File: src/rtl/vedic_divider8by4.sv
// Sequential restoring divider, 8-bit dividend by 4-bit divisor, one quotient bit per clock.
// A zero divisor completes immediately with all-ones quotient/remainder and the dbz flag set.
module vedic_divider8by4 (
  input  logic       clk,
  input  logic       rst,
  input  logic       start,
  input  logic [7:0] N,
  input  logic [3:0] D,
  output logic [7:0] Q,
  output logic [3:0] R,
  output logic       busy,
  output logic       done,
  output logic       dbz
);

  typedef enum logic [1:0] {IDLE, RUN, DONE} state_t;

  state_t     state_q, state_d;
  logic [4:0] pr_q, pr_d;
  logic [7:0] qs_q, qs_d;
  logic [3:0] d_r_q, d_r_d;
  logic [2:0] cnt_q, cnt_d;
  logic [7:0] q_q, q_d;
  logic [3:0] r_q, r_d;
  logic       dbz_q, dbz_d;

  logic [4:0] shifted;
  logic [4:0] t;
  logic       borrow;

  always_comb begin
    shifted       = {pr_q[3:0], qs_q[7]};
    {borrow, t}   = {1'b0, shifted} - {2'b00, d_r_q};

    state_d = state_q;
    pr_d    = pr_q;
    qs_d    = qs_q;
    d_r_d   = d_r_q;
    cnt_d   = cnt_q;
    q_d     = q_q;
    r_d     = r_q;
    dbz_d   = dbz_q;

    case (state_q)
      RUN: begin
        // Restore on borrow by keeping the shifted value instead of the difference.
        pr_d  = borrow ? shifted : t;
        qs_d  = {qs_q[6:0], ~borrow};
        cnt_d = cnt_q + 3'd1;
        if (cnt_q == 3'd7) begin
          q_d     = {qs_q[6:0], ~borrow};
          r_d     = pr_d[3:0];
          dbz_d   = 1'b0;
          state_d = DONE;
        end
      end
      default: begin
        state_d = IDLE;
        if (start) begin
          if (D != 4'd0) begin
            pr_d    = 5'd0;
            qs_d    = N;
            d_r_d   = D;
            cnt_d   = 3'd0;
            state_d = RUN;
          end else begin
            q_d     = 8'hFF;
            r_d     = 4'hF;
            dbz_d   = 1'b1;
            state_d = DONE;
          end
        end
      end
    endcase
  end

  always_ff @(posedge clk) begin
    pr_q  <= pr_d;
    qs_q  <= qs_d;
    d_r_q <= d_r_d;
    if (rst) begin
      state_q <= IDLE;
      cnt_q   <= 3'd0;
      q_q     <= 8'd0;
      r_q     <= 4'd0;
      dbz_q   <= 1'b0;
    end else begin
      state_q <= state_d;
      cnt_q   <= cnt_d;
      q_q     <= q_d;
      r_q     <= r_d;
      dbz_q   <= dbz_d;
    end
  end

  assign Q    = q_q;
  assign R    = r_q;
  assign dbz  = dbz_q;
  assign busy = (state_q == RUN);
  assign done = (state_q == DONE);

endmodule

File: config.mk
export PLATFORM = ihp-sg13g2
export DESIGN_NAME = vedic_divider8by4
export DESIGN_NICKNAME = d
export VERILOG_FILES = /design/src/rtl/vedic_divider8by4.sv
export SDC_FILE = /design/constraint.sdc
export NUM_CORES = 1
export LEC_CHECK = 0
export ABC_AREA = 1
export BUFFER_PORTS_ARGS = -buffer_cell sg13g2_buf_2
export CAP_MARGIN = 20
export CORE_MARGIN = 20
export CORE_UTILIZATION = 57
export CTS_BUF_LIST = sg13g2_buf_4
export DETAILED_ROUTE_END_ITERATION = 7
export PLACE_DENSITY = 0.84
export SLEW_MARGIN = 20
export SYNTH_ARGS = -nofsm -noshare
export SYNTH_HDL_FRONTEND = slang
export SYNTH_SLANG_ARGS = --single-unit
File: constraint.sdc
create_clock -name clk -period 1.4 [get_ports clk]
set_clock_uncertainty 0.15 [all_clocks]
set_input_delay 0.07 -clock clk [delete_from_list [all_inputs] [get_ports clk]]
set_output_delay 0.07 -clock clk [all_outputs]
set_load 0.005 [all_outputs]
Yosys cells after proc, flatten, opt, wreduce, memory -nomap -nowiden

Index checks and enable logic that the tools add are counted.

Flip-flop bits (word level): 34
Bits of input ports: 15
Output and inout port bits: 15
Word-level logic and storage cells: 49

Add/subtract/negate cells: 2
Equal/unequal tests: 5
Mux-type cells: 26
Bitwise operators: 2
Reduce and logical (&&, ||, !) cells: 6

Operators by type and width:

| kind                                                | number |
|---|---|
| 2-to-1 mux 8 bit                                    | 7 |
| 2-to-1 mux 4 bit                                    | 8 |
| 2-to-1 mux 3 bit                                    | 3 |
| 2-to-1 mux 2 bit                                    | 4 |
| AND reduction 3 bit                                 | 2 |
| subtractor 5 x 4 -> 6 bit                           | 1 |
| 2-to-1 mux 1 bit                                    | 4 |
| nonzero test 2 bit                                  | 2 |
| nonzero test 4 bit                                  | 1 |
| adder 3 x 1 -> 3 bit, second input constant         | 1 |
| equality test 3 bit, second input constant          | 1 |
| equality test 2 x 1 -> 1 bit, second input constant | 1 |
| equality test 2 bit, second input constant          | 1 |
| != test 2 x 1 -> 1 bit, second input constant       | 1 |
| != test 2 bit, second input constant                | 1 |
| inverter 1 bit                                      | 2 |
| AND reduction 2 bit                                 | 1 |

Longest topological paths before layout

Gate-level depths: netlist of run 1.

Depth after elaboration: 4
Gate-level depth with buffers: 13
Depth with buffers taken out: 13

Worst setup path after synthesis of run 1

No wires, ideal clock.

Path kind: flip-flop to flip-flop
Start: register d_r_q[0]
End: register r_q[0], in the netlist R[0]
Library setup time: 118 ps
Arrival: 853 ps
Slack: 279 ps
Stages on the path, launching flop included: 12
Path buffers: 0
Clock period less this slack: 1121 ps
Cell sequence: dfrbpq_1 inv_4 nor2_2 o21ai_1 nand2_1 nand2_2 nand2_2 nand2_2 a21oi_1 nand2_1 nor2b_1 nor2b_1

Longest elaborated chain between the ends: 4

RTL lines:

| what                      | line | RTL |
|---|---|---|
| start, declared           | 21   | `logic [3:0] d_r_q, d_r_d;` |
| start signal, assigned    | 80   | `d_r_q <= d_r_d;` |
| subtractor 5 x 4 -> 6 bit | 33   | `{borrow, t} = {1'b0, shifted} - {2'b00, d_r_q};` |
| 2-to-1 mux 4 bit          | 47   | `pr_d = borrow ? shifted : t;` |
| 2-to-1 mux 4 bit          | 50   | `if (cnt_q == 3'd7) begin` |
| 2-to-1 mux 4 bit          | 44   | `case (state_q)` |
| end signal, assigned      | 91   | `r_q <= r_d;` |
| end, declared             | 24   | `logic [3:0] r_q, r_d;` |

No other way between the ends. The select of a mux whose other input is x is not followed.
A chain may end at the register's enable or synchronous reset.

Final worst setup path of run 1

Start: register pr_q[0]
End: register pr_q[1]

Longest elaborated chain between the ends: 3

RTL lines:

| what                      | line | RTL |
|---|---|---|
| start, declared           | 19   | `logic [4:0] pr_q, pr_d;` |
| start signal, assigned    | 78   | `pr_q <= pr_d;` |
| subtractor 5 x 4 -> 6 bit | 33   |  |
| 2-to-1 mux 4 bit (*)      | 47   |  |
| 2-to-1 mux 4 bit (*)      | 44   |  |

Mark *: on every way between the ends. The rest lies on a longest branch, timed or not.

==> results of run 1 <==
cells in the final DEF, fill, tap and decap left out, types with 6 or more instances in the layout:
cell type / count
nor3_1: 15
dfrbpq_1: 32
nand2_1: 22
a21oi_1: 14
dlygate4sd3_1: 14
nor2_1: 24
inv_1: 21
buf_2: 30
nor2_2: 8
buf_1: 14
nand2_2: 6
tiehi: 34
o21ai_1: 22
buf_4: 10
per-layer routing:
metal,routed length (µm),share of wire (%),track usage [%]
Metal2,3310,53,19.5
Metal5,0,0,0
Metal4,375,6.0,0.156
Metal3,2540,41,10.1
worst max-delay path by stage:
stage             start  endpoint  slack, ps  depth (start not counted)
6_report        pr_q[0]   pr_q[1]         70                         12
3_3_place_gp   cnt_q[0]      Q[2]        130                          9
2_1_floorplan  d_r_q[0]      R[0]        280                         11
5_1_grt         pr_q[0]      R[0]        -10                         13
4_1_cts            D[1]   qs_q[5]          6                          9
3_5_place_dp   cnt_q[0]      Q[1]         80                          9
layout make-up:
type | count | area, µm² | area share (%)
clock buffer | 9 | 131 | 3.25
clock inverter | 6 | 32.7 | 0.813
inverter | 20 | 125 | 3.12
multi-input combinational | 127 | 1160 | 28.8
sequential | 34 | 1670 | 41.6
tie | 34 | 247 | 6.15
timing repair buffer | 61 | 655 | 16.3
registers in the layout, summed over array words and instances (netlist names):
signal   cells
R            4
qs_q         8
state_q      2
pr_q         4
dbz          1
cnt_q        3
d_r_q        4
Q            8
through the flow:
step | setup WS (ps) | setup TNS (ps) | total power, mW
global placement | 130 | 0 | 1.80
global route | -14.7 | -26.5 | 2.48
finish | 68.2 | 0 | 2.38
CTS | 6.23 | 0 | 2.33
floorplan | 279 | 0 | 1.73
detailed placement | 81.6 | 0 | 1.82
cell families (layout without fill, tap and decap cells):
| group | after synthesis | count (layout) |
|---|---|---|
| AOI/OAI and AO/OA | 42 | 42 |
| xor gates and xnor gates | 4 | 4 |
| buffers and inverters | 25 | 96 |
| DFF | 34 | 34 |
| other | 1 | 34 |
| and+or+nand+nor | 81 | 81 |
worst max-delay path, delay by kind of cell, from the launching register on:
family | cells | cell delay, ps
compound gates | 1 | 80
buf+inv | 2 | 90
flops | 1 | 200
simple gates | 9 | 670
report_power, final:
group          total (mW)  internal [mW]  switching, mW
registers            1.49           1.44         0.0541
clock network       0.488          0.248          0.239
logic               0.399          0.157          0.241
total                2.38           1.85          0.535
what timing repair did:
| action | in CTS | in global routing |
|---|---|---|
| gates resized for setup | 0 | 14 |
| setup buffers | 0 | 5 |
| hold endpoints to repair | 21 | 0 |
| hold buffers | 15 | 0 |
| endpoints found under the setup margin | 0 | 15 |
==> impl_metrics.env, run 1 <==
export IMPL_synth_ff_type="dfrbpq_1"
export IMPL_first_global_vias=1555
export IMPL_instances_no_fill=291
export IMPL_relSlewSlack_pct=92.4
export IMPL_die_area_um2=12600
export IMPL_io_pins=30
export IMPL_synth_simple_area_share_pct=22.6
export IMPL_syn_area_per_cell_um2=16.0
export IMPL_drc=0
export IMPL_fin_area_um2=4020
export IMPL_cp_max_fo=6
export IMPL_dp_hpwl_mm=4.31
export IMPL_fin_hold_ws_ps=97.3
export IMPL_clockBufferDepth=2
export IMPL_end_kind="flop"
export IMPL_vias=1556
export IMPL_cts_sinks=34
export IMPL_period_share_pct=95.1
export IMPL_hold_violations=0
export IMPL_rows=18
export IMPL_fin_util_pct=82.0
export IMPL_area_delta_synth_final_pct=34.4
export IMPL_syn_inst=187
export IMPL_worstPathArrival_ps=1270
export IMPL_h_tree_depth=3
export IMPL_hold_path_endpoint="state_q[1]"
export IMPL_placed_cells=256
export IMPL_vdd_ir_drop_max_v=0.00670
export IMPL_yosys_warnings=1
export IMPL_synth_comb_area_leader="simple AND/OR/NAND/NOR gates"
export IMPL_synth_seq_area_share_pct=55.7
export IMPL_fmax_ghz=0.751
export IMPL_diodes=0
export IMPL_setup_viol=0
export IMPL_viasPerCell=5.35
export IMPL_synth_largest_area_cell="dfrbpq_1"
export IMPL_drt_total_wl_mm=6.23
export IMPL_grt_start_max_net_pins=9
export IMPL_die_h_um=112
export IMPL_r2r_start="pr_q[0]"
export IMPL_wire_per_inst_um=21.4
export IMPL_hold_depth=6
export IMPL_synthXorXnorAreaFrac_pct=1.94
export IMPL_place_area_um2=3520
export IMPL_reg2regPathDepth=12
export IMPL_fill_cells=199
export IMPL_taps=0
export IMPL_path_clk_slew_ps=40
export IMPL_gp_congestion=0.501
export IMPL_tritoncts="done"
export IMPL_drive_gt1_share_pct=22.0
export IMPL_insertion_delay_ps=220
export IMPL_worstReg2RegEnd="pr_q[1]"
export IMPL_path_class="flop to flop"
export IMPL_status="finished, final reports clean"
export IMPL_grtUsageTotal_pct=7.11
export IMPL_synth_compound_area_share_pct=13.5
export IMPL_synth_cell_types=23
export IMPL_muxShareOfSynthArea_pct=0
export IMPL_antenna_found_initial=0
export IMPL_core_um2=4900
export IMPL_hold_class="input pin to flop"
export IMPL_port_buffer_count=29
export IMPL_drv_fanout=0
export IMPL_min_delay_start="D[0]"
export IMPL_ys_top_cells_by_count="34 x dfrbpq_1, 26 x nor2_1, 24 x nand2_1"
export IMPL_yosys_register_bits=34
export IMPL_path_common_cell="nand2_2"
export IMPL_start_util_pct=61.0
export IMPL_cts_buffers=9
export IMPL_tightestPinTransition_ps=190
export IMPL_grt_overflow_total=0
export IMPL_netlist_area_um2=2990
export IMPL_synth_area_leaders="dfrbpq_1 56%, o21ai_1 6.7%, nor2_1 6.3%"
export IMPL_firstDrtPassIters=4
export IMPL_finalCriticalPeriod_ps=1330
export IMPL_cts_root_buf="buf_4"
export IMPL_drt_initial_drc_count=147
export IMPL_cp_cell_sequence="inv_2 > nor2_2 > inv_1 > o21ai_1 > nand2_2 > nand2_2 > nand2_2 > nand2_2 > nor2_2 > nand2_1 > nand2_1 > nor2_1"
export IMPL_die_w_um=112
export IMPL_grt_pass1_wl_mm=9.57
export IMPL_synth_most_common_cell="dfrbpq_1"
export IMPL_required_ps=1330
export IMPL_drv_slew=0
export IMPL_powerDensity_nw_per_um2=593
export IMPL_ant_nets=0
export IMPL_synth_top_cell_area_share_pct=55.7
export IMPL_cap_viol_max_count=0
export IMPL_leakage_nw=83.1
export IMPL_slowest_stage="dfrbpq_2"
export IMPL_cp_start_kind="flop"
export IMPL_final_nets=302
export IMPL_max_stage_delay_ps=200
export IMPL_r2r_slack_ps=70
Power figures use the tool's default switching activity.
==> inputs of run 2 (changes only) <==
--- a/config.mk
+++ b/config.mk
@@ -8,6 +8,7 @@
 export ABC_AREA = 1
 export BUFFER_PORTS_ARGS = -buffer_cell sg13g2_buf_2
 export CAP_MARGIN = 20
+export CORE_ASPECT_RATIO = 1.1
 export CORE_MARGIN = 20
 export CORE_UTILIZATION = 57
 export CTS_BUF_LIST = sg13g2_buf_4
==> run 2 against run 1 <==
Compared with the run above: global-route usage is 0.50 points lower; highest routed layer unchanged; clock power down 0.8%; sequential power barely moved; sequential cell count unchanged; critical path type is now input pin to flop; largest cell class unchanged.
==> impl_metrics.env, run 2 (synthesis gave the netlist of run 1 again) <==
export IMPL_status="finished, final reports clean"
export IMPL_drt_initial_drc_count=111
export IMPL_cp_start_kind="input pin"
export IMPL_gp_congestion=0.506
export IMPL_firstDrtPassIters=4
export IMPL_powerDensity_nw_per_um2=590
export IMPL_drv_fanout=0
export IMPL_io_pins=30
export IMPL_core_um2=4930
export IMPL_fin_hold_ws_ps=157
export IMPL_grt_start_max_net_pins=9
export IMPL_required_ps=1330
export IMPL_layout_common_cells="34 x dfrbpq_1, 34 x tiehi, 32 x buf_2"
export IMPL_die_h_um=116
export IMPL_cap_viol_max_count=0
export IMPL_grt_pass1_wl_mm=9.03
export IMPL_port_buffer_count=29
export IMPL_cts_buffers=9
export IMPL_diodes=0
export IMPL_hold_violations=0
export IMPL_start_util_pct=60.6
export IMPL_metal3_usage_pct=9.81
export IMPL_drive_gt1_share_pct=20.3
export IMPL_taps=0
export IMPL_cts_sinks=34
export IMPL_setup_viol=0
export IMPL_first_global_vias=1483
export IMPL_leakage_nw=85.6
export IMPL_rows=19
export IMPL_vdd_ir_drop_max_v=0.00503
export IMPL_path_clk_slew_ps=40
export IMPL_final_nets=302
export IMPL_die_area_um2=12600
export IMPL_antenna_found_initial=0
export IMPL_hold_class="flop to flop"
export IMPL_drc=0
export IMPL_tightestPinTransition_ps=167
export IMPL_relSlewSlack_pct=93.3
export IMPL_grt_overflow_total=0
export IMPL_worstPathArrival_ps=1280
export IMPL_finalPower_mw=2.35
export IMPL_period_share_pct=96.3
export IMPL_grtUsageTotal_pct=6.61
export IMPL_busiest_layer="Metal2"
export IMPL_die_w_um=109
export IMPL_ant_nets=0
export IMPL_fmax_ghz=0.742
export IMPL_finalCriticalPeriod_ps=1350
export IMPL_dp_hpwl_mm=4.33
export IMPL_path_class="input pin to flop"
export IMPL_vias=1589
export IMPL_cts_root_buf="buf_4"
export IMPL_clockBufferDepth=2
export IMPL_grtUsagemetal4_pct=0.113
export IMPL_end_kind="flop"
export IMPL_drt_total_wl_mm=6.27
export IMPL_metal2_usage_pct=17.5
export IMPL_viasPerCell=5.46
export IMPL_area_delta_synth_final_pct=33.3
export IMPL_cp_max_fo=8
export IMPL_h_tree_depth=3
export IMPL_drv_slew=0
export IMPL_insertion_delay_ps=230
export IMPL_tritoncts="done"
export IMPL_wire_per_inst_um=21.5
-- run 2: routing by layer --
metal	part of all wire [%]	vias to the layer above	wire, µm
Metal1	-	810	-
Metal2	52	707	3240
Metal3	40	72	2540
Metal4	7.8	0	492
Metal5	0	-	0
-- run 2: worst paths after layout --
check	start	end	slack (ps)	depth (start not counted)
worst max-delay path	D[2]	d_r_q[2]	50	8
worst min-delay path	qs_q[6]	qs_q[6]	160	2
worst max register to register	pr_q[0]	R[1]	60	12
worst min register to register	qs_q[6]	qs_q[6]	160	2
-- run 2: cell type report --
cell class	count	area, µm²
inverter	20	125
clock buffer	9	131
clock inverter	6	32.7
tie	34	247
multi-input combinational	127	1140
fill	202	945
sequential	34	1670
timing repair buffer	61	644
-- run 2: power breakdown --
group	internal, mW	switching [mW]
registers	1.44	0.0543
clock network	0.248	0.236
logic	0.152	0.223
-- run 2: metrics by stage --
| step | instance area [µm²] | worst slack [ps] | utilization [%] | cells | TNS [ps] |
|---|---|---|---|---|---|
| floorplan | 3230 | 279 | - | 220 | 0 |
| global placement | 3530 | 161 | 71.5 | 256 | 0 |
| detailed placement | 3530 | 126 | 71.5 | 256 | 0 |
| CTS | 3920 | 59.3 | 79.5 | 285 | 0 |
| global route | 3980 | -19.9 | 80.8 | 291 | -19.9 |
| finish | 3980 | 51.9 | 80.8 | 291 | 0 |
-- run 2: what timing repair did --
item	4_1_cts	5_1_grt
endpoints found under the hold margin	20	0
hold buffers	14	0
setup buffers	0	6
endpoints found under the setup margin	0	16
resized for setup	0	6
-- run 2: worst max-delay path, cell delays in order --
cell and delay [ps]:
dlygate4sd3_1 370, buf_2 90, nor4_2 180, nor2_1 80, inv_1 130, nor2_2 70
buf_1 150, o21ai_1 140
